The PDK used here is ASAP7 with modified .lib files: the timing, capacitance and power values were changed, while the .lef, .gds and wire RC files are unchanged. All results below are for the modified .lib, and differ from what the original PDK gives.

<file path="src/rtl/parameters.sv">
// Shared fetch-stage encodings for code that still works with text macros.
// The typed equivalents live in fetch_unit_pkg.
`ifndef FETCH_PARAMETERS_SV
`define FETCH_PARAMETERS_SV

`define FETCH_IDLE    2'd0
`define FETCH_WAIT    2'd1
`define FETCH_DISCARD 2'd2
`define RESET_VECTOR  0

`endif

</file>
<file path="src/rtl/fetch_unit_pkg.sv">
// Types and constants shared by the instruction fetch stage.
package fetch_unit_pkg;

  // Encodings match the FETCH_* macros in parameters.sv.
  typedef enum logic [1:0] {
    FETCH_IDLE    = 2'd0,
    FETCH_WAIT    = 2'd1,
    FETCH_DISCARD = 2'd2
  } fetch_state_e;

  localparam int unsigned RESET_VECTOR = 0;

endpackage

</file>
<file path="src/rtl/fetch_buffer.sv">
// Small synchronous FIFO holding fetched {pc, instruction} entries.
// Flush wins over push; a push and a pop on a full buffer are both accepted.
module fetch_buffer
  import fetch_unit_pkg::*;
#(
  parameter int W     = 16,
  parameter int DEPTH = 2,
  localparam int PTR_W = $clog2(DEPTH),
  localparam int CNT_W = PTR_W + 1
) (
  input  logic             clk,
  input  logic             rst_n,
  input  logic             push,
  input  logic             pop,
  input  logic             flush,
  input  logic [W-1:0]     wdata,
  output logic [W-1:0]     rdata,
  output logic             full,
  output logic             empty,
  output logic [CNT_W-1:0] count
);

  logic [W-1:0]     mem_q [DEPTH];
  logic [PTR_W-1:0] wr_ptr_q, wr_ptr_d;
  logic [PTR_W-1:0] rd_ptr_q, rd_ptr_d;
  logic [CNT_W-1:0] count_q, count_d;
  logic             do_push, do_pop;

  assign full  = (count_q == CNT_W'(DEPTH));
  assign empty = (count_q == '0);
  assign count = count_q;
  assign rdata = mem_q[rd_ptr_q];

  assign do_pop  = pop && !empty;
  assign do_push = push && (!full || do_pop);

  always_comb begin
    wr_ptr_d = wr_ptr_q;
    rd_ptr_d = rd_ptr_q;
    count_d  = count_q;
    if (flush) begin
      wr_ptr_d = '0;
      rd_ptr_d = '0;
      count_d  = '0;
    end else begin
      if (do_push) wr_ptr_d = wr_ptr_q + PTR_W'(1);
      if (do_pop)  rd_ptr_d = rd_ptr_q + PTR_W'(1);
      count_d = count_q + CNT_W'(do_push) - CNT_W'(do_pop);
    end
  end

  always_ff @(posedge clk or negedge rst_n) begin
    if (!rst_n) begin
      wr_ptr_q <= '0;
      rd_ptr_q <= '0;
      count_q  <= '0;
    end else begin
      wr_ptr_q <= wr_ptr_d;
      rd_ptr_q <= rd_ptr_d;
      count_q  <= count_d;
    end
  end

  // Storage carries data only, so it is left out of reset.
  always_ff @(posedge clk) begin
    if (do_push && !flush) mem_q[wr_ptr_q] <= wdata;
  end

endmodule

</file>
<file path="src/rtl/fetch_unit.sv">
// Instruction fetch stage: owns the PC, requests program memory over req/ack,
// buffers returned bytes and handles jump redirects and halt.
module fetch_unit
  import fetch_unit_pkg::*;
#(
  parameter int          ADDR_W   = 8,
  parameter int          DATA_W   = 8,
  parameter int          DEPTH    = 2,
  parameter int unsigned RESET_PC = RESET_VECTOR
) (
  input  logic              clk,
  input  logic              reset,
  output logic              mem_req,
  output logic [ADDR_W-1:0] mem_addr,
  input  logic              mem_ack,
  input  logic [DATA_W-1:0] mem_rdata,
  output logic [DATA_W-1:0] inst,
  output logic [ADDR_W-1:0] inst_pc,
  output logic              inst_valid,
  input  logic              inst_ready,
  input  logic              redir_valid,
  input  logic [ADDR_W-1:0] redir_target,
  input  logic              halt
);

  localparam int CNT_W = $clog2(DEPTH) + 1;
  localparam int ENT_W = ADDR_W + DATA_W;

  fetch_state_e      state_q, state_d;
  logic [ADDR_W-1:0] pc_q, pc_d;
  logic [ADDR_W-1:0] mem_addr_q, mem_addr_d;
  logic              mem_req_q, mem_req_d;
  logic [ENT_W-1:0]  hold_q, hold_d;

  logic              buf_push, buf_pop, buf_flush, buf_full, buf_empty;
  logic [CNT_W-1:0]  buf_count, cnt_after;
  logic [ENT_W-1:0]  buf_rdata;
  logic              issue_ok;

  assign buf_pop   = !buf_empty && inst_ready;
  assign buf_flush = redir_valid;
  assign buf_push  = (state_q == FETCH_WAIT) && mem_ack && !redir_valid;

  // A new request reserves the slot its response will land in, so only one
  // outstanding request can never overflow the buffer.
  assign cnt_after = buf_count + CNT_W'(buf_push) - CNT_W'(buf_pop);
  assign issue_ok  = (cnt_after < CNT_W'(DEPTH)) && !(buf_full && !buf_pop)
                     && !halt && !redir_valid;

  always_comb begin
    state_d    = state_q;
    pc_d       = pc_q;
    mem_req_d  = mem_req_q;
    mem_addr_d = mem_addr_q;
    case (state_q)
      FETCH_IDLE: begin
        if (redir_valid) begin
          pc_d = redir_target;
        end else if (issue_ok) begin
          state_d    = FETCH_WAIT;
          mem_req_d  = 1'b1;
          mem_addr_d = pc_q;
        end
      end
      FETCH_WAIT: begin
        if (redir_valid) begin
          pc_d = redir_target;
          if (mem_ack) begin
            state_d   = FETCH_IDLE;
            mem_req_d = 1'b0;
          end else begin
            // Request stays on the bus unchanged; its data is dropped later.
            state_d = FETCH_DISCARD;
          end
        end else if (mem_ack) begin
          pc_d = pc_q + ADDR_W'(1);
          if (issue_ok) begin
            mem_addr_d = pc_q + ADDR_W'(1);
          end else begin
            state_d   = FETCH_IDLE;
            mem_req_d = 1'b0;
          end
        end
      end
      FETCH_DISCARD: begin
        if (redir_valid) pc_d = redir_target;
        if (mem_ack) begin
          state_d   = FETCH_IDLE;
          mem_req_d = 1'b0;
        end
      end
      default: begin
        state_d   = FETCH_IDLE;
        mem_req_d = 1'b0;
      end
    endcase
  end

  // Remember the last head so inst/inst_pc hold once the buffer runs empty.
  always_comb begin
    hold_d = buf_empty ? hold_q : buf_rdata;
  end

  always_ff @(posedge clk or negedge reset) begin
    if (!reset) begin
      state_q    <= FETCH_IDLE;
      pc_q       <= ADDR_W'(RESET_PC);
      mem_req_q  <= 1'b0;
      mem_addr_q <= ADDR_W'(RESET_PC);
      hold_q     <= '0;
    end else begin
      state_q    <= state_d;
      pc_q       <= pc_d;
      mem_req_q  <= mem_req_d;
      mem_addr_q <= mem_addr_d;
      hold_q     <= hold_d;
    end
  end

  fetch_buffer #(
    .W     (ENT_W),
    .DEPTH (DEPTH)
  ) u_buf (
    .clk   (clk),
    .rst_n (reset),
    .push  (buf_push),
    .pop   (buf_pop),
    .flush (buf_flush),
    .wdata ({pc_q, mem_rdata}),
    .rdata (buf_rdata),
    .full  (buf_full),
    .empty (buf_empty),
    .count (buf_count)
  );

  assign mem_req             = mem_req_q;
  assign mem_addr            = mem_addr_q;
  assign inst_valid          = !buf_empty;
  assign {inst_pc, inst}     = buf_empty ? hold_q : buf_rdata;

endmodule

</file>
<file path="config.mk">
export PLATFORM = asap7
export DESIGN_NAME = fetch_unit
export DESIGN_NICKNAME = d
export VERILOG_FILES = /design/src/rtl/parameters.sv /design/src/rtl/fetch_unit_pkg.sv /design/src/rtl/fetch_buffer.sv /design/src/rtl/fetch_unit.sv
export SDC_FILE = /design/constraint.sdc
export NUM_CORES = 1
export LEC_CHECK = 0
export BUFFER_PORTS_ARGS = -buffer_cell BUFx4_ASAP7_75t_R
export CORE_MARGIN = 2
export CORE_UTILIZATION = 30
export CORNER = WC
export CTS_CLUSTER_DIAMETER = 40
export DETAILED_ROUTE_END_ITERATION = 8
export GPL_ROUTABILITY_DRIVEN = 0
export GPL_TIMING_DRIVEN = 0
export HOLD_SLACK_MARGIN = 3.0
export PLACE_DENSITY = 0.55
export SLEW_MARGIN = 20
export SYNTH_ARGS = -nofsm -noshare
export SYNTH_HDL_FRONTEND = slang
export SYNTH_HIERARCHICAL = 1
export SYNTH_MINIMUM_KEEP_SIZE = 0
export SYNTH_SLANG_ARGS = --single-unit
export WC_NLDM_LIB_FILES = /design/modified/asap7sc7p5t_AO_RVT_SS_nldm_211120.lib /design/modified/asap7sc7p5t_INVBUF_RVT_SS_nldm_220122.lib /design/modified/asap7sc7p5t_OA_RVT_SS_nldm_211120.lib /design/modified/asap7sc7p5t_SIMPLE_RVT_SS_nldm_211120.lib /design/modified/asap7sc7p5t_SEQ_RVT_SS_nldm_220123.lib
</file>
<file path="constraint.sdc">
# times in ps, capacitances in fF
create_clock -name clk -period 1615 [get_ports clk]
set_clock_uncertainty 10 [all_clocks]
set_input_delay 323 -clock clk [delete_from_list [all_inputs] [get_ports clk]]
set_output_delay 323 -clock clk [all_outputs]
set_load 3 [all_outputs]
</file>
<file path="asap7_excerpts/config.mk">
# Some lines of asap7/config.mk
# The design's config.mk overrides what is set with ?=.
export DONT_USE_CELLS          = *x1p*_ASAP7* *xp*_ASAP7*
export DONT_USE_CELLS          += SDF* ICG*
export PLACE_DENSITY ?= 0.60
export MIN_ROUTING_LAYER       ?= M2
export MIN_CLK_ROUTING_LAYER   ?= M4
export MAX_ROUTING_LAYER       ?= M7
</file>
<file path="asap7_excerpts/tech.lef">
# Some lines of asap7/lef/asap7_tech_1x_201209.lef
LAYER M1
  TYPE ROUTING ;
  DIRECTION VERTICAL ;
  PITCH 0.036 ;
  WIDTH 0.018 ;
END M1
LAYER M2
  TYPE ROUTING ;
  DIRECTION HORIZONTAL ;
  WIDTH 0.018 ;
  PITCH 0.045 0.036 ;
END M2
LAYER M3
  TYPE ROUTING ;
  DIRECTION VERTICAL ;
  PITCH 0.036 ;
  WIDTH 0.018 ;
END M3
LAYER M4
  TYPE ROUTING ;
  DIRECTION HORIZONTAL ;
  PITCH 0.048 ;
  WIDTH 0.024 ;
END M4
LAYER M5
  TYPE ROUTING ;
  DIRECTION VERTICAL ;
  PITCH 0.048 ;
  WIDTH 0.024 ;
END M5
LAYER M6
  TYPE ROUTING ;
  DIRECTION HORIZONTAL ;
  PITCH 0.064 ;
  WIDTH 0.032 ;
END M6
LAYER M7
  TYPE ROUTING ;
  DIRECTION VERTICAL ;
  PITCH 0.064 ;
  WIDTH 0.032 ;
  TYPE ROUTING ;
  DIRECTION VERTICAL ;
END M7
# Some lines of asap7/lef/asap7sc7p5t_28_R_1x_220121a.lef
SITE asap7sc7p5t
  CLASS CORE ;
  SIZE 0.054 BY 0.270 ;
END asap7sc7p5t
</file>
<file path="asap7_excerpts/setRC.tcl">
# Some lines of asap7/setRC.tcl
# kohm/um and fF/um, for estimates until the routed wires are extracted.
set_layer_rc -layer M2 -resistance 4.62311E-02 -capacitance 1.84542E-01
set_layer_rc -layer M3 -resistance 3.63251E-02 -capacitance 1.53955E-01
set_layer_rc -layer M4 -resistance 2.03083E-02 -capacitance 1.89434E-01
set_layer_rc -layer M5 -resistance 1.93005E-02 -capacitance 1.71593E-01
set_layer_rc -layer M6 -resistance 1.18619E-02 -capacitance 1.76146E-01
set_layer_rc -layer M7 -resistance 1.25311E-02 -capacitance 1.47030E-01
set_wire_rc -signal -resistance 3.23151E-02 -capacitance 1.73323E-01
set_wire_rc -clock -resistance 5.13971E-02 -capacitance 1.44549E-01
</file>
<file path="asap7_excerpts/modified/cells.lib">
/* modified .lib: these are not the original PDK's values */
/* An excerpt, not the whole library; the values are the modified ones that the flow read. Cells:
   for some kinds of gate, the type with the most instances after synthesis of run 1. Some cells of
   the worst setup path after synthesis of run 1 are included. Some of that path's arcs have their
   delay table, with only the index points near the path's slews and loads. Further tables are
   examples, with their first few index points only. Units and nominal conditions, the same in each
   file, are given once. Everything else is left out. */
/* /design/modified/asap7sc7p5t_AO_RVT_SS_nldm_211120.lib (modified) */
library (asap7sc7p5t_AO_RVT_SS_nldm_211120) {
  delay_model : table_lookup;
  capacitive_load_unit (1,ff);
  leakage_power_unit : "1pW";
  time_unit : "1ps";
  voltage_unit : "1V";
  nom_voltage : 0.63;
  lu_table_template (delay_template_7x7_x1) {
    variable_1 : input_net_transition;
    variable_2 : total_output_net_capacitance;
  }
  cell (AO21x1_ASAP7_75t_R) {
    area : 0.08748;
    leakage_power () {
      value : 1005.21;
    }
    pin (Y) {
      direction : output;
      function : "(A1 * A2) + (B)";
      timing () {
        related_pin : "A1";
        timing_sense : positive_unate;
        timing_type : combinational;
        cell_rise (delay_template_7x7_x1) {
          index_1 ("5, 10, 20");
          index_2 ("0.72, 1.44");
          values ( \
            "25.5116, 30.9403", \
            "26.8171, 32.249", \
            "29.3421, 34.7386" \
          );
        }
      }
    }
    pin (A1) {
      direction : input;
      capacitance : 0.648278;
    }
    pin (A2) {
      direction : input;
      capacitance : 0.665598;
    }
    pin (B) {
      direction : input;
      capacitance : 0.666718;
    }
  }
}
/* /design/modified/asap7sc7p5t_INVBUF_RVT_SS_nldm_220122.lib (modified) */
library (asap7sc7p5t_INVBUF_RVT_SS_nldm_211120) {
  lu_table_template (delay_template_7x7_x1) {
    variable_1 : input_net_transition;
    variable_2 : total_output_net_capacitance;
  }
  cell (BUFx2_ASAP7_75t_R) {
    area : 0.0729;
    leakage_power () {
      value : 1433.28;
    }
    pin (Y) {
      direction : output;
      function : "A";
    }
    pin (A) {
      direction : input;
      capacitance : 0.582475;
    }
  }
  cell (BUFx6f_ASAP7_75t_R) {
    area : 0.1458;
    pin (Y) {
      direction : output;
      function : "A";
      timing () {
        related_pin : "A";
        timing_sense : positive_unate;
        timing_type : combinational;
        cell_rise (delay_template_7x7_x1) {
          index_1 ("40, 80");
          index_2 ("5.76, 11.52, 23.04");
          values ( \
            "40.781, 48.3517, 62.5691", \
            "51.3968, 59.0751, 73.3481" \
          );
        }
      }
    }
    pin (A) {
      direction : input;
      capacitance : 1.28713;
    }
  }
  cell (INVx1_ASAP7_75t_R) {
    area : 0.04374;
    leakage_power () {
      value : 714.23;
    }
    pin (Y) {
      direction : output;
      function : "!A";
    }
    pin (A) {
      direction : input;
      capacitance : 0.723457;
    }
  }
  cell (INVx3_ASAP7_75t_R) {
    area : 0.0729;
    pin (Y) {
      direction : output;
      function : "!A";
      timing () {
        related_pin : "A";
        timing_sense : negative_unate;
        timing_type : combinational;
        cell_fall (delay_template_7x7_x1) {
          index_1 ("80, 160");
          index_2 ("1.44, 2.88");
          values ( \
            "19.5926, 25.7654", \
            "26.3114, 34.918" \
          );
        }
      }
    }
    pin (A) {
      direction : input;
      capacitance : 2.05271;
    }
  }
}
/* /design/modified/asap7sc7p5t_OA_RVT_SS_nldm_211120.lib (modified) */
library (asap7sc7p5t_OA_RVT_SS_nldm_211120) {
  lu_table_template (delay_template_7x7_x1) {
    variable_1 : input_net_transition;
    variable_2 : total_output_net_capacitance;
  }
  power_lut_template (power_template_7x7_x1) {
    variable_1 : input_transition_time;
    variable_2 : total_output_net_capacitance;
  }
  cell (OA21x2_ASAP7_75t_R) {
    area : 0.10206;
    leakage_power () {
      value : 1372.62;
    }
    pin (Y) {
      direction : output;
      function : "(A1 * B) + (A2 * B)";
      timing () {
        related_pin : "A2";
        timing_sense : positive_unate;
        timing_type : combinational;
        cell_rise (delay_template_7x7_x1) {
          index_1 ("20, 40");
          index_2 ("1.44, 2.88, 5.76");
          values ( \
            "32.3589, 37.76, 47.2567", \
            "38.2996, 43.6774, 53.1436" \
          );
        }
      }
      internal_power () {
        related_pin : "B";
        when : "(!A1 * A2)";
        rise_power (power_template_7x7_x1) {
          index_1 ("5, 10, 20");
          index_2 ("1.44, 2.88");
          values ( \
            "0.185833, 0.193996", \
            "0.183233, 0.191109", \
            "0.178841, 0.185973" \
          );
        }
      }
    }
    pin (A1) {
      direction : input;
      capacitance : 0.579696;
    }
    pin (A2) {
      direction : input;
      capacitance : 0.613504;
    }
    pin (B) {
      direction : input;
      capacitance : 0.600717;
    }
  }
}
/* /design/modified/asap7sc7p5t_SIMPLE_RVT_SS_nldm_211120.lib (modified) */
library (asap7sc7p5t_SIMPLE_RVT_SS_nldm_211120) {
  lu_table_template (delay_template_7x7_x1) {
    variable_1 : input_net_transition;
    variable_2 : total_output_net_capacitance;
  }
  power_lut_template (power_template_7x7_x1) {
    variable_1 : input_transition_time;
    variable_2 : total_output_net_capacitance;
  }
  cell (AND3x1_ASAP7_75t_R) {
    area : 0.08748;
    leakage_power () {
      value : 995.148;
    }
    pin (Y) {
      direction : output;
      function : "(A * B * C)";
      timing () {
        related_pin : "A";
        timing_sense : positive_unate;
        timing_type : combinational;
        cell_rise (delay_template_7x7_x1) {
          index_1 ("5, 10");
          index_2 ("0.72, 1.44");
          values ( \
            "32.6866, 38.6328", \
            "33.9204, 39.8316" \
          );
        }
      }
    }
    pin (A) {
      direction : input;
      capacitance : 0.746188;
    }
    pin (B) {
      direction : input;
      capacitance : 0.695141;
    }
    pin (C) {
      direction : input;
      capacitance : 0.694066;
    }
  }
  cell (NAND2x1_ASAP7_75t_R) {
    area : 0.08748;
    leakage_power () {
      value : 856.716;
    }
    pin (Y) {
      direction : output;
      function : "(!A) + (!B)";
      timing () {
        related_pin : "A";
        timing_sense : negative_unate;
        timing_type : combinational;
        cell_rise (delay_template_7x7_x1) {
          index_1 ("5, 10");
          index_2 ("0.72, 1.44, 2.88");
          values ( \
            "14.6433, 19.2865, 28.3773", \
            "16.2518, 20.9348, 30.0633" \
          );
        }
      }
      internal_power () {
        related_pin : "B";
        rise_power (power_template_7x7_x1) {
          index_1 ("5, 10, 20");
          index_2 ("0.72, 1.44, 2.88");
          values ( \
            "0.173414, 0.178838, 0.182784", \
            "0.166292, 0.173084, 0.177788", \
            "0.160761, 0.164425, 0.171283" \
          );
        }
      }
    }
    pin (A) {
      direction : input;
      capacitance : 1.24861;
    }
    pin (B) {
      direction : input;
      capacitance : 1.248;
    }
  }
  cell (NOR2x1_ASAP7_75t_R) {
    area : 0.08748;
    leakage_power () {
      value : 716.841;
    }
    pin (Y) {
      direction : output;
      function : "(!A * !B)";
    }
    pin (A) {
      direction : input;
      capacitance : 1.22227;
    }
    pin (B) {
      direction : input;
      capacitance : 1.24235;
    }
  }
  cell (NOR2x2_ASAP7_75t_R) {
    area : 0.1458;
    pin (Y) {
      direction : output;
      function : "(!A * !B)";
      timing () {
        related_pin : "B";
        timing_sense : negative_unate;
        timing_type : combinational;
        cell_rise (delay_template_7x7_x1) {
          index_1 ("80, 160");
          index_2 ("2.88, 5.76");
          values ( \
            "44.0959, 61.5419", \
            "55.0339, 78.4824" \
          );
        }
      }
    }
    pin (A) {
      direction : input;
      capacitance : 2.35317;
    }
    pin (B) {
      direction : input;
      capacitance : 2.50539;
    }
  }
  cell (OR3x1_ASAP7_75t_R) {
    area : 0.08748;
    leakage_power () {
      value : 1321.91;
    }
    pin (Y) {
      direction : output;
      function : "(A) + (B) + (C)";
    }
    pin (A) {
      direction : input;
      capacitance : 0.708441;
    }
    pin (B) {
      direction : input;
      capacitance : 0.659065;
    }
    pin (C) {
      direction : input;
      capacitance : 0.659737;
    }
  }
  cell (OR4x1_ASAP7_75t_R) {
    area : 0.10206;
    pin (Y) {
      direction : output;
      function : "(A) + (B) + (C) + (D)";
      timing () {
        related_pin : "C";
        timing_sense : positive_unate;
        timing_type : combinational;
        cell_fall (delay_template_7x7_x1) {
          index_1 ("20, 40");
          index_2 ("0.72, 1.44, 2.88");
          values ( \
            "92.1599, 102.062, 117.917", \
            "97.5877, 107.482, 123.355" \
          );
        }
      }
    }
    pin (A) {
      direction : input;
      capacitance : 0.714645;
    }
    pin (B) {
      direction : input;
      capacitance : 0.657745;
    }
    pin (C) {
      direction : input;
      capacitance : 0.65255;
    }
    pin (D) {
      direction : input;
      capacitance : 0.67718;
    }
  }
  cell (TIEHIx1_ASAP7_75t_R) {
    area : 0.04374;
    leakage_power () {
      value : 1.00438;
    }
    pin (H) {
      direction : output;
      function : "1";
    }
  }
  cell (XNOR2x2_ASAP7_75t_R) {
    area : 0.16038;
    leakage_power () {
      value : 1902.38;
    }
    pin (Y) {
      direction : output;
      function : "(A * B) + (!A * !B)";
      timing () {
        related_pin : "A";
        timing_sense : positive_unate;
        timing_type : combinational;
        when : "B";
        cell_rise (delay_template_7x7_x1) {
          index_1 ("5, 10");
          index_2 ("1.44, 2.88");
          values ( \
            "48.9834, 58.0233", \
            "51.0162, 60.0593" \
          );
        }
      }
    }
    pin (A) {
      direction : input;
      capacitance : 1.0285;
    }
    pin (B) {
      direction : input;
      capacitance : 0.979022;
    }
  }
}
/* /design/modified/asap7sc7p5t_SEQ_RVT_SS_nldm_220123.lib (modified) */
library (asap7sc7p5t_SEQ_RVT_SS_nldm_220123) {
  lu_table_template (delay_template_7x7) {
    variable_1 : input_net_transition;
    variable_2 : total_output_net_capacitance;
  }
  power_lut_template (passive_power_template_7x1) {
    variable_1 : input_transition_time;
  }
  cell (DFFASRHQNx1_ASAP7_75t_R) {
    area : 0.37908;
    leakage_power () {
      value : 2162.37;
    }
    pin (QN) {
      direction : output;
      function : "IQN";
      timing () {
        related_pin : "CLK";
        timing_sense : non_unate;
        timing_type : rising_edge;
        cell_rise (delay_template_7x7) {
          index_1 ("5, 10");
          index_2 ("0.72, 1.44, 2.88");
          values ( \
            "82.9522, 91.8961, 106.727", \
            "84.9784, 93.9385, 108.765" \
          );
        }
      }
    }
    pin (CLK) {
      direction : input;
      capacitance : 0.555497;
      internal_power () {
        when : "(!D * !RESETN * !SETN * !QN)";
        rise_power (passive_power_template_7x1) {
          index_1 ("5, 10");
          values ( \
            "0.195287, 0.19384" \
          );
        }
      }
    }
    pin (D) {
      direction : input;
      capacitance : 0.675598;
    }
    pin (RESETN) {
      direction : input;
      capacitance : 0.901152;
    }
    pin (SETN) {
      direction : input;
      capacitance : 1.3138;
    }
    ff (IQN,IQNN) {
      clear : "!SETN";
      clocked_on : "CLK";
      next_state : "!D";
      preset : "!RESETN";
    }
  }
}
</file>
(results with the modified .lib)
# After elaboration in Yosys (flattened, before gate mapping)
# Memories as Yosys holds them, arrays and structs flattened.
# Index checks and enable logic that the tools add are counted.
[op_classes]
add_sub_neg = 7
n_lt_le_gt_ge = 1
eq_ne = 12
mux = 33
reduce_logical = 28
[ops]
columns = ["cell", "n"]
rows = [
  ["8-bit two-way mux", 8],
  ["8-bit one-hot mux with 2 select lines", 2],
  ["16-bit two-way mux", 1],
  ["2-bit two-way mux", 8],
  ["1-bit two-way mux", 12],
  ["2-bit != test (second input constant)", 6],
  ["1-bit logical AND", 10],
  ["8-bit by 1-bit adder with 8-bit output (second input constant)", 1],
  ["2-bit nonzero test", 4],
  ["1-bit logical NOT", 6],
  ["3-bit != test (second input constant)", 2],
  ["2-bit one-hot mux with 3 select lines", 1],
  ["6-bit AND reduction", 1],
  ["5-bit AND reduction", 1],
  ["2-bit by 1-bit adder with 2-bit output", 2],
  ["2-bit == test (second input constant)", 2],
  ["2-bit logical NOT", 2],
  ["4-bit AND reduction", 1],
  ["2-bit by 1-bit subtractor with 2-bit output", 2],
  ["1-bit one-hot mux with 3 select lines", 1],
  ["3-bit AND reduction", 1],
  ["1-bit adder (second input constant)", 2],
  ["2-bit by 1-bit == test with 1-bit output (second input constant)", 1],
  ["2-bit less-than comparator (second input constant)", 1],
  ["3 further kinds", 3],
]
[word_totals]
regBits = 39
mem_bits_rw = 32
inputBits = 22
output_inout_bits = 26
word_cells = 90
memories = 1
[memory_table]
columns = ["memory", "depth", "width", "rd", "rd_ports_with_merged_regs", "write_ports", "line_no", "rtl"]
rows = [
  ["u_buf.mem_q", 2, 16, 1, 0, 1, "fetch_buffer.sv:23", "logic [W-1:0] mem_q [DEPTH];"],
]

# Depth between registers and ports, before layout
# Gate-level depths: netlist of run 1.
[depth]
depth_word = 13
ltp_mapped = 10
depth_no_buf = 7

# By module
# Netlist of run 1, hierarchy kept.
[modules_own_cells]
columns = ["mod", "n_inst", "cells_per_inst", "area_per_inst_um2", "seq_area_each_um2"]
rows = [
  ["fetch_unit", 1, 206, 28.577, 13.268],
  ["fetch_buffer", 1, 202, 24.801, 10.848],
]

# Worst setup path before layout of run 1
# No wires, ideal clock.
[synth_path]
path_kind = "input to register"
startpoint = "in mem_ack"
endpoint = "mem u_buf.mem_q[1][0]"
setup_ps = 31.1
arrival_time_ps = 790.3
required_time_ps = 1573.9
setup_slack_ps = 783.6
stages = 8
n_path_buf = 1
cell_sequence = "INVx1 -> OR4x1 -> INVx1 -> INVx3 -> OR3x2 -> NOR2x2 -> BUFx6f -> OA21x2"
[synth_via]
elab_chain_len = 6
[synth_lines]
columns = ["item", "line_no", "rtl"]
rows = [
  ["from (decl)", "fetch_unit.sv:15", "input logic mem_ack,"],
  ["1-bit logical AND (2 in a row)", "fetch_unit.sv:42", "assign buf_push = (state_q == FETCH_WAIT) && mem_ack && !redir_valid;"],
  ["net buf_push", "fetch_unit.sv:35", "logic buf_push, buf_pop, buf_flush, buf_full, buf_empty;"],
  ["1-bit logical AND", "fetch_buffer.sv:35", "assign do_push = push && (!full || do_pop);"],
  ["1-bit logical AND", "fetch_buffer.sv:66", "if (do_push && !flush) mem_q[wr_ptr_q] <= wdata;"],
  ["1-bit two-way mux", "fetch_buffer.sv:66", ""],
  ["1-bit two-way mux (not written as such)", "fetch_buffer.sv:66", ""],
  ["to (decl)", "fetch_buffer.sv:23", ""],
]
# The timed path passes the listed nets, and every way through them passes these cells.

# Worst setup path after layout of run 1
[layout_path]
startpoint = "reg u_buf.count_q[0] (netlist: u_buf/count[0])"
endpoint = "out inst_pc[0]"
[layout_via]
elab_chain_len = 2
[layout_lines]
columns = ["item", "line_no", "rtl"]
rows = [
  ["from (decl)", "fetch_buffer.sv:26", "logic [CNT_W-1:0] count_q, count_d;"],
  ["from (signal assigned)", "fetch_buffer.sv:60", "count_q <= count_d;"],
  ["2-bit logical NOT", "fetch_buffer.sv:30", "assign empty = (count_q == '0);"],
  ["net buf_empty", "fetch_unit.sv:35", ""],
  ["16-bit two-way mux", "fetch_unit.sv:139", "assign {inst_pc, inst} = buf_empty ? hold_q : buf_rdata;"],
  ["to (decl)", "fetch_unit.sv:18", "output logic [ADDR_W-1:0] inst_pc,"],
]
# The timed path passes the listed nets, and every way through them passes these cells.

# Cells and area after synthesis of run 1, for the excerpt's cell types
[synth_cell_usage]
columns = ["lib_cell", "n", "area_um2"]
rows = [
  ["INVx1", 65, 2.843],
  ["OA21x2", 45, 4.593],
  ["DFFASRHQNx1", 39, 14.784],
  ["NAND2x1", 39, 3.412],
  ["AO21x1", 35, 3.062],
  ["AND3x1", 31, 2.712],
  ["OR3x1", 26, 2.274],
  ["BUFx2", 19, 1.385],
  ["XNOR2x2", 4, 0.642],
  ["BUFx6f", 3, 0.437],
  ["NOR2x1", 3, 0.262],
  ["OR4x1", 2, 0.204],
  ["TIEHIx1", 2, 0.087],
  ["NOR2x2", 1, 0.146],
  ["INVx3", 1, 0.073],
  ["other types (23)", 93, 16.461],
  ["total", 408, 53.377],
]

# Worst setup path after synthesis of run 1, arc by arc
# No wires, ideal clock.
[synth_launch]
path_kind = "input to register"
input_arrival_ps = 323.0
[synth_arcs]
columns = ["lib_cell", "arc", "edges", "in_slew_ps", "fanout", "load_fF", "arc_delay_ps", "out_arrival_ps"]
rows = [
  ["INVx1", "A->Y", "rise->fall", 0.0, 5, 3.04, 17.1, 340.1],
  ["OR4x1", "C->Y", "fall->fall", 31.8, 2, 1.39, 104.6, 444.7],
  ["INVx1", "A->Y", "fall->rise", 46.5, 6, 5.52, 55.1, 499.8],
  ["INVx3", "A->Y", "rise->fall", 83.5, 4, 2.54, 24.7, 524.5],
  ["OR3x2", "B->Y", "fall->fall", 26.8, 8, 7.75, 125.8, 650.3],
  ["NOR2x2", "B->Y", "fall->rise", 86.0, 7, 4.97, 57.9, 708.2],
  ["BUFx6f", "A->Y", "rise->rise", 76.5, 10, 6.14, 51.0, 759.2],
  ["OA21x2", "A2->Y", "rise->rise", 25.7, 1, 0.67, 31.2, 790.3],
]
[synth_capture]
arrival_time_ps = 790.3
required_time_ps = 1573.9
setup_slack_ps = 783.6

(results with the modified .lib)
==> reports/results.tsv, run 1 <==
stage	metric	value	unit
placement	Port Buffers	47	
route	final wirelength	1130	um
route	DR WL/cell	1.87	um
clocking	CTS Buffer Depth	2	
critical_path	worst-path maximum fanout	10	
route	Final ANT Viol Nets	0	
placement	Cell Area, Placed	62.6	um^2
power	clock power share	0.218	
outcome	run status	finished clean	
route	Initial DRC Count	41	
global_route	largest net degree at the start of global routing	40	
floorplan	Rows	48	
logic_synthesis	count of cell types in the netlist	38	
layout	fraction of layout cells with a size suffix above 1	0.327	
logic_synthesis	synthesized flop and latch total	71	
clocking	CTS resizes	0	
critical_path	WS Path Type	reg2out	
route	drt drc	0	
critical_path	worst r2r path cells	10	
logic_synthesis	post-synthesis instance total	408	
power	internal power	91.7	uW
power	VDD IR max	0.000542	V
clocking	worst skew pair latency	112	ps
route	Via density	6.14	
floorplan	Die ar.	301	um^2
floorplan	I/O pins	48	
timing	Tightest Pin Transition	202	ps
global_route	GRT Total Usage	0.0460	
critical_path	CP Capture Type	primary output	
clocking	clock sinks	71	
critical_path	R2R Setup Slk	863	ps
logic_synthesis	area of the mapped netlist	53.4	um^2
worst_hold_path	worst hold stages	1	
worst_hold_path	Hold Crit Class	reg2reg	
power	Pleak	0.471	uW
clocking	root buf cell	BUFx4	
logic_synthesis	Yosys warnings	33	
floorplan	Initial Util	0.310	
timing	endpoints failing hold	0	
clocking	Max H-tree Level	3	
clocking	CTS Buf Count	9	
layout	# diodes	0	
global_route	grt total ovfl	0	
clocking	clock-pin slew on the worst setup and hold paths	51	ps
power	Switching Share	0.365	
power	combinational power share	0.386	
timing	fin crit share	0.596	
global_route	vias in the first global route	3558	
power	pwr dens	2250	nW/um^2
clocking	hold_buf cts	0	
timing	worst setup margin	653	ps
route	via count	3711	
placement	HPWL Detailed	842	um
timing	setup TNS	0	ps
run	Max Cap Viol	0	
critical_path	Critical Path Source Type	flip-flop	
power	Seq pwr share	0.396	
clocking	CTS tree	done	
timing	max_slew headroom	0.370	
floorplan	Core Region	172	um^2
critical_path	Critical Path RT	1282	ps
logic_synthesis	Syn Area/Cell	0.131	um^2
floorplan	die width	17.3	um
timing	min Tclk post-route	962	ps
layout	Layout Area Growth over Synthesis	20.7	%
route	TritonRoute pass-1 iters	3	
power	P_sw	52.9	uW
timing	final setup vio count	0	
floorplan	Die Span Y	17.3	um
global_route	first-pass GRT wire length	1790	um
layout	nets	525	
timing	Max Freq	1040	MHz
timing	Max Slew Vio Count	0	
layout	final instance area	64.4	um^2
critical_path	WP data arrival	629	ps
logic_synthesis	post-synthesis sequential area ratio	0.452	
clocking	Post-CTS Setup Bufs	0	
timing	RSZ-0062 raised after global routing	no	
placement	pre-CTS setup slack	689	ps
[metrics by stage]
step	cells	utilization	total power (uW)	hold slack (ps)
final	604	0.374	145	74.9
after global routing	604	0.374	150	77.8
after CTS	604	0.374	146	75.6
after detailed placement	588	0.364	116	76.5
after global placement	588	0.364	115	76.2
after floorplan	445	-	99.2	84.6
[registers in the layout, summed over array words and instances, names as in the netlist]
register and cells:
hold_q 16, u_buf/wr_ptr_q 1, state_q 2, u_buf/count 2, u_buf/mem_q 32, u_buf/rd_ptr_q 1, pc_q 8, mem_addr 8
mem_req 1
[area by class of cell]
class	instances	area, um^2
fill	849	108
sequential	71	24.1
multi-input combinational	243	24.1
timing repair buffer	47	4.80
inverter	68	3.03
tap	96	2.80
buffer	24	2.03
tie	39	1.71
clock buffer	9	0.919
clock inverter	7	0.889
[final timing paths]
check / from / end
worst max-delay path: u_buf/count[0] / inst_pc[0]
worst min-delay path: hold_q[15] / hold_q[15]
worst max register to register: u_buf/count[0] / mem_addr[3]
worst min register to register: hold_q[15] / hold_q[15]
max in group asynchronous: reset / hold_q[14]
min in group asynchronous: reset / mem_req
[placed cells by master, fill, tap and decap left out, drive strengths merged, types with 4 or more instances in the layout]
master,netlist,final
BUF,24,80
INV,68,74
OA21,45,45
NAND2,40,40
DFFASRHQN,39,39
TIEHI,2,39
AO21,35,35
DFFHQN,32,32
AND3,32,32
OR3,27,27
OAI21,9,9
AND2,8,8
AO22,8,8
OA211,6,6
AOI21,6,6
XNOR2,5,5
NOR2,4,4
[critical path, cell delays in order, from the launching register on]
cell and delay [ps]:
DFFASRHQNx1 154, AND2x2 56, BUFx2 68, INVx1 39, BUFx2 75, NAND2x1 41, OAI21x1 25, BUFx4 57
[per-layer routing]
layer | vias up | global-route usage | wire, um
M7 | - | 0 | 0
M6 | 0 | 0 | 0
M5 | 0 | 0.0200 | 48
M4 | 42 | 0.0124 | 68
M3 | 148 | 0.0855 | 519
M2 | 2028 | 0.107 | 491
M1 | 1493 | - | -
[power by group through the flow]
stage | clock network (uW) | registers [uW] | logic, uW
5_1_grt | 33.3 | 58.2 | 59.0
3_5_place_dp | 0 | 59.0 | 56.6
3_3_place_gp | 0 | 58.8 | 56.2
6_report | 31.6 | 57.4 | 56.0
2_1_floorplan | 0 | 58.1 | 41.1
4_1_cts | 31.9 | 57.5 | 56.7
[cell families (layout without fill, tap and decap cells)]
logic type / after synthesis / in the layout / synth area share
xor gates and xnor gates: 7 / 7 / 0.0213
and+or+nand+nor: 120 / 120 / 0.202
DFF: 71 / 71 / 0.452
AOI/OAI and AO/OA: 116 / 116 / 0.229
other: 2 / 39 / 0.00164
buffers and inverters: 92 / 155 / 0.0948
[synthesized netlist by cell type (all sizes together)]
master	count	area [um^2]
AND2	8	0.700
AND3	32	2.81
AO21	35	3.06
OAI21	9	1.05
XNOR2	5	0.816
INV	68	3.03
AO22	8	1.05
OR3	27	2.38
AND4	2	0.204
AO32	2	0.233
DFFHQN	32	9.33
BUF	24	2.03
AOI21	6	0.700
NAND2	40	3.56
OR5	1	0.117
OA22	2	0.292
OA21	45	4.59
NOR2	4	0.408
OAI22	1	0.146
TIEHI	2	0.0875
OR4	3	0.321
OA211	6	0.700
XOR2	2	0.321
OA31	1	0.219
DFFASRHQN	39	14.8
AOI211	1	0.175
OR2	3	0.262
(Power assumes the default switching activity.)
==> run 2: changes to the inputs <==
Settings changed: ABC_AREA from default to 1, PLACE_DENSITY 0.55 to 0.56.
Clock period 1615 ps to 825 ps, I/O delays scaled along.
(results with the modified .lib)
==> run 2 against run 1 <==
Die area increased by 3.3%. Utilization decreased by 0.19 points. Synthesized cell count increased by 2.9%. Critical path depth unchanged. Clock power increased by 88%. First-iteration DRC count increased by 17%. Sequential share of layout area decreased by 1.3 points. Worst hold slack improved by 1.4 ps.
==> reports/results.tsv, run 2 <==
stage	metric	value	unit	change
placement	# placed instances	602		was 588
route	drt drc	0		unchanged
timing	setup TNS	0	ps	unchanged
floorplan	Die Span Y	17.6	um	was 17.3 um
global_route	largest net degree at the start of global routing	40		unchanged
route	final wirelength	1120	um	was 1130 um
clocking	CTS Buf Count	9		unchanged
layout	Top Registers	u_buf/mem_q (32), hold_q (16)		unchanged
critical_path	WP data arrival	611	ps	was 629 ps
route	TritonRoute pass-1 iters	3		unchanged
critical_path	Max stage delay on crit path	141	ps	was 154 ps
route	Via density	6.03		was 6.14
clocking	clock sinks	71		unchanged
timing	Max Slew Vio Count	0		unchanged
floorplan	I/O pins	48		unchanged
logic_synthesis	area of the mapped netlist	55.7	um^2	was 53.4 um^2
clocking	hold_buf cts	0		unchanged
critical_path	Critical Path Source Type	flip-flop		unchanged
layout	# diodes	0		unchanged
logic_synthesis	most numerous cell in the Yosys netlist	AO21x1		was INVx1
critical_path	CP cell instances	NAND2x1, INVx1, INVx3, BUFx2, NOR2x1, AO21x1, BUFx4		was AND2x2, BUFx2, INVx1, BUFx2, NAND2x1, OAI21x1, BUFx4
power	Pleak	0.464	uW	was 0.471 uW
layout	max reg flops	32		unchanged
layout	# fillers	894		was 849
layout	fin cells	621		was 604
global_route	grt total ovfl	0		unchanged
critical_path	slowest stage cell, crit path	DFFASRHQNx1		unchanged
logic_synthesis	most used flip-flop cell after synthesis	DFFASRHQNx1		unchanged
outcome	run status	finished clean		unchanged
layout	Largest Register	u_buf/mem_q		unchanged
clocking	CTS Buffer Depth	2		unchanged
logic_synthesis	synthesized flop and latch total	71		unchanged
clocking	Max H-tree Level	3		unchanged
layout	Util after Layout	0.372		was 0.374
placement	HPWL Detailed	864	um	was 842 um
clocking	worst skew pair latency	111	ps	was 112 ps
clocking	root buf cell	BUFx4		unchanged
logic_synthesis	Synth top cells by count	58 x AO21x1, 52 x INVx1, 49 x OAI21x1		was 65 x INVx1, 45 x OA21x2, 39 x DFFASRHQNx1, 39 x NAND2x1, 35 x AO21x1
layout	final instance area	66.7	um^2	was 64.4 um^2
layout	most frequent cells in the layout	58 x AO21x1, 56 x BUFx4, 52 x INVx1, 49 x OAI21x1		was 65 x INVx1, 56 x BUFx4, 45 x OA21x2
power	pwr dens	6800	nW/um^2	was 2250 nW/um^2
placement	Port Buffers	47		unchanged
logic_synthesis	post-synth top area share	0.266		was 0.277
route	Final ANT Viol Nets	0		unchanged
floorplan	Initial Util	0.310		about the same
critical_path	worst r2r path cells	11		was 10
critical_path	Critical Path RT	650	ps	was 1282 ps
timing	final setup vio count	0		unchanged
power	VDD IR max	0.00136	V	was 0.000542 V
clocking	clock-pin slew on the worst setup and hold paths	47	ps	was 51 ps
layout	sequential cell area	24.1	um^2	unchanged
logic_synthesis	synth top area cells	DFFASRHQNx1 27%, DFFHQNx1 17%, OAI21x1 10%, AO21x1 9.1%, NOR2x1 6.1%		was DFFASRHQNx1 28%, DFFHQNx1 17%, OA21x2 8.6%, NAND2x1 6.4%, AO21x1 5.7%
floorplan	Rows	49		was 48
floorplan	Die ar.	311	um^2	was 301 um^2
worst_hold_path	Hold Crit Class	in2async		was reg2reg
timing	Tightest Pin Transition	200	ps	was 202 ps
logic_synthesis	FFs w/ async S/R, synth	0.549		unchanged
critical_path	worst-path maximum fanout	10		unchanged
timing	fin crit share	0.952		
timing	min Tclk post-route	786	ps	
layout	fraction of layout cells with a size suffix above 1	0.272		was 0.327
logic_synthesis	cell taking the most area after synthesis	DFFASRHQNx1		unchanged
run	Max Cap Viol	0		unchanged
layout	nets	540		was 525
logic_synthesis	post-synthesis instance total	420		was 408
critical_path	CP Capture Type	primary output		unchanged
layout	most common cell after layout, fill and taps aside	AO21x1		was INVx1
layout	area of the multi-input gates	27.3	um^2	was 24.1 um^2
timing	endpoints failing hold	0		unchanged
floorplan	Core Region	179	um^2	was 172 um^2
logic_synthesis	count of cell types in the netlist	29		was 38
critical_path	WS Path Type	reg2out		unchanged
logic_synthesis	Yosys warnings	33		unchanged
logic_synthesis	Syn Area/Cell	0.133	um^2	was 0.131 um^2
floorplan	die width	17.6	um	was 17.3 um
placement	Cell Area, Placed	64.9	um^2	was 62.6 um^2
timing	max_slew headroom	0.375		was 0.370
global_route	GRT Total Usage	0.0459		was 0.0460
layout	Layout Area Growth over Synthesis	19.9	%	was 20.7%
global_route	vias in the first global route	3616		was 3,558
route	Initial DRC Count	48		was 41
route	via count	3747		was 3,711
clocking	CTS tree	done		unchanged
logic_synthesis	post-synthesis sequential area ratio	0.433		was 0.452
global_route	first-pass GRT wire length	1800	um	was 1790 um
timing	RSZ-0062 raised after global routing	no		unchanged
route	DR WL/cell	1.81	um	was 1.87 um
timing	Max Freq	1270	MHz	
run 2: cell count changes in the layout (fill, tap and decap cells not counted), sizes merged, moves of 4 or more:
| cell | change |
|---|---|
| OR3 | -11 |
| XNOR2 | -4 |
| OA21 | -22 |
| NAND3 | +4 |
| OAI21 | +40 |
| INV | -8 |
| AO21 | +23 |
| NOR2 | +38 |
| AO22 | -8 |
| AND3 | -23 |
run 2: kinds of logic (layout without fill, tap and decap cells):
group,count (synthesis),in the layout,share of synthesized area
AOI/OAI and AO/OA,141,141,0.260
and+or+nand+nor,123,123,0.212
DFF,71,71,0.433
other,2,39,0.00157
xor gates and xnor gates,6,6,0.0173
buffers and inverters,77,143,0.0754
run 2: area by class of cell:
cell class / instances / share of cell area
plain buffers: 17 / 0.0205
clock buffers: 10 / 0.0155
clock inverters: 6 / 0.00808
inverters: 60 / 0.0424
multi-input cells: 270 / 0.409
flip-flops and latches: 71 / 0.361
well taps: 98 / 0.0428
tie cells: 39 / 0.0256
repair buffers: 50 / 0.0752
run 2: path summary, 6_finish.rpt:
| path | startpoint | to | slack (ps) |
|---|---|---|---|
| setup / recovery | u_buf/count[1] | inst[7] | 39 |
| hold / removal | reset | mem_req | 76 |
| setup reg to reg | u_buf/count[0] | mem_addr[6] | 193 |
| hold reg to reg | u_buf/mem_q[1][5] | u_buf/mem_q[1][5] | 77 |
| max in group asynchronous | reset | hold_q[12] | 673 |
| min in group clk | u_buf/mem_q[1][5] | u_buf/mem_q[1][5] | 77 |
run 2: what timing repair did:
item                                    in CTS  in global routing
gates resized for setup                      0                  0
setup buffers                                0                  3
hold endpoints to repair                     0                  0
endpoints found under the setup margin       0                 10
run 2: metal layers:
layer,GRT usage,wire length [um]
M4,0.0203,83
M7,0,0
M6,0,0
M3,0.0848,508
M2,0.105,490
M5,0.0148,42
run 2: stage by stage:
stage | hold WS [ps] | power (uW) | worst slack [ps]
after floorplan | 75.2 | 347 | 227
after global placement | 76.9 | 398 | 154
after detailed placement | 77.7 | 399 | 153
after global routing | 74.2 | 472 | 8.97
final | 76.3 | 454 | 39.4
after CTS | 75.9 | 457 | 18.1
run 2: critical path, delay by kind of cell, from the launching register on:
family / cells / cell delay [ps]
flops: 1 / 141
compound gates: 1 / 47
simple gates: 2 / 92
buf+inv: 4 / 216
run 2: power breakdown:
part	internal, uW	leakage, uW	total (uW)	switching (uW)
logic	116	0.338	242	125
clock network	22.4	0.0216	59.3	36.9
registers	128	0.104	153	24.6
total	267	0.464	454	186
==> run 3: changes to the inputs <==
Settings changed: ABC_AREA 1 to default.
(results with the modified .lib)
==> run 3 against run 2 <==
Maximum frequency is 0.28% higher. Worst setup slack better by 2.2 ps. Combinational power is 55% lower. Worst hold slack worse by 6.4 ps. First-iteration DRC count is 29% higher. Critical path depth stayed put. Critical path type unchanged. Critical endpoint is now inst_pc[0]. Largest power group is now registers.
==> reports/results.tsv, run 3 (same netlist as run 1, synthesis figures left out) <==
stage	metric	value	unit	change
route	DR WL/cell	1.85	um	was 1.81 um
layout	Largest Register	u_buf/mem_q		unchanged
timing	final setup vio count	0		unchanged
timing	setup TNS	0	ps	unchanged
layout	Top Registers	u_buf/mem_q (32), hold_q (16)		unchanged
clocking	clock sinks	71		unchanged
timing	endpoints failing hold	0		unchanged
critical_path	CP top delay family	buffers and inverters		unchanged
clocking	root buf cell	BUFx4		unchanged
floorplan	Rows	48		was 49
critical_path	CP cell instances	AND2x2, BUFx2, INVx1, BUFx3, NAND2x1, OAI21x1, BUFx4		was NAND2x1, INVx1, INVx3, BUFx2, NOR2x1, AO21x1, BUFx4
floorplan	Die ar.	301	um^2	was 311 um^2
layout	most frequent cells in the layout	65 x INVx1, 56 x BUFx4, 45 x OA21x2		was 58 x AO21x1, 56 x BUFx4, 52 x INVx1, 49 x OAI21x1
critical_path	Buf+Inv Stages, Crit Path	4		unchanged
power	Pleak	0.476	uW	was 0.464 uW
critical_path	Critical Path RT	650	ps	about the same
layout	fraction of layout cells with a size suffix above 1	0.329		was 0.272
global_route	vias in the first global route	3484		was 3,616
timing	fin crit share	0.950		was 0.952
route	DR WL M3	523	um	was 508 um
power	VDD IR max	0.00122	V	was 0.00136 V
route	Initial DRC Count	62		was 48
critical_path	worst-path maximum fanout	10		unchanged
layout	most common cell after layout, fill and taps aside	INVx1		was AO21x1
critical_path	Critical Path Source Type	flip-flop		unchanged
clocking	CTS Buffer Depth	2		unchanged
timing	min Tclk post-route	783	ps	was 786 ps
floorplan	Core Region	172	um^2	was 179 um^2
timing	Max Slew Vio Count	0		unchanged
route	Via density	6.21		was 6.03
critical_path	WS Path Type	reg2out		unchanged
timing	Hold WS	69.9	ps	was 76.3 ps
power	pwr dens	4410	nW/um^2	was 6800 nW/um^2
placement	HPWL Detailed	841	um	was 864 um
timing	Max Freq	1280	MHz	was 1270 MHz
layout	# diodes	0		unchanged
route	M4 WL	64	um	was 83 um
layout	max reg flops	32		unchanged
global_route	largest net degree at the start of global routing	40		unchanged
run	Max Cap Viol	0		unchanged
placement	Port Buffers	47		unchanged
floorplan	Die Span Y	17.3	um	was 17.6 um
critical_path	CP Capture Type	primary output		unchanged
route	M2 Routed Length	476	um	was 490 um
critical_path	slowest stage cell, crit path	DFFASRHQNx1		unchanged
layout	Layout Area Growth over Synthesis	21.9	%	was 19.9%
clocking	hold_buf cts	0		unchanged
clocking	worst skew pair latency	113	ps	was 111 ps
clocking	Max H-tree Level	3		unchanged
clocking	clock-pin slew on the worst setup and hold paths	52	ps	was 47 ps
worst_hold_path	Hold Crit Class	in2async		unchanged
route	Final ANT Viol Nets	0		unchanged
critical_path	WP data arrival	608	ps	was 611 ps
clocking	CTS tree	done		unchanged
route	TritonRoute pass-1 iters	4		was 3
route	drt drc	0		unchanged
route	final wirelength	1120	um	about the same
floorplan	die width	17.3	um	was 17.6 um
timing	Tightest Pin Transition	208	ps	was 200 ps
outcome	run status	finished clean		unchanged
global_route	first-pass GRT wire length	1770	um	was 1800 um
clocking	CTS Buf Count	9		unchanged
timing	max_slew headroom	0.349		was 0.375
route	via count	3762		was 3,747
global_route	grt total ovfl	0		unchanged
global_route	GRT Total Usage	0.0455		was 0.0459
critical_path	Max stage delay on crit path	147	ps	was 141 ps
floorplan	Initial Util	0.310		about the same
floorplan	I/O pins	48		unchanged
layout	nets	527		was 540
timing	RSZ-0062 raised after global routing	no		unchanged
[run 3: final timing paths]
check	from	endpoint	slack, ps	depth (start not counted)
max	u_buf/count[0]	inst_pc[0]	42	7
min reg2reg	hold_q[15]	hold_q[15]	75	1
min in group clk	hold_q[15]	hold_q[15]	75	1
max in group asynchronous	reset	hold_q[12]	669	1
min	reset	mem_req	70	1
max reg2reg	state_q[1]	u_buf/mem_q[1][5]	86	9
[run 3: area by class of cell]
cell class,instances,area [um^2]
Fill cell,864,107
Multi-Input combinational cell,243,24.1
Inverter,68,3.03
Tap cell,96,2.80
Clock buffer,9,0.919
Sequential cell,71,24.1
Clock inverter,7,1.40
Tie cell,39,1.71
Buffer,24,2.04
Timing Repair Buffer,49,4.94
[run 3: layer usage]
| metal | part of all wire | vias to the layer above | track usage |
|---|---|---|---|
| M4 | 0.057 | 49 | 0.0140 |
| M3 | 0.47 | 153 | 0.0858 |
| M5 | 0.051 | 0 | 0.0193 |
| M7 | 0 | - | 0 |
| M1 | - | 1497 | - |
| M2 | 0.42 | 2063 | 0.104 |
| M6 | 0 | 0 | 0 |
[run 3: per-stage QoR]
step,instance area [um^2],cells,power (uW),utilization,setup slack [ps]
floorplan,55.0,445,194,-,138
global placement,62.6,588,225,0.364,66.4
detailed placement,62.6,588,226,0.364,60.4
CTS,64.9,604,289,0.377,6.98
global route,65.1,606,298,0.378,13.4
finish,65.1,606,287,0.378,41.6
[run 3: power breakdown]
part / internal, uW / total (uW) / switching [uW] / leakage [uW]
logic: 59.3 / 109 / 49.8 / 0.353
clock network: 23.3 / 65.5 / 42.1 / 0.0246
registers: 98.1 / 112 / 14.1 / 0.0989
total: 181 / 287 / 106 / 0.476
[run 3: timing repair]
action                                  CTS  global route
endpoints found under the setup margin    0             4
gates resized for setup                   0             1
setup buffers                             0             2
hold endpoints to repair                  0             0
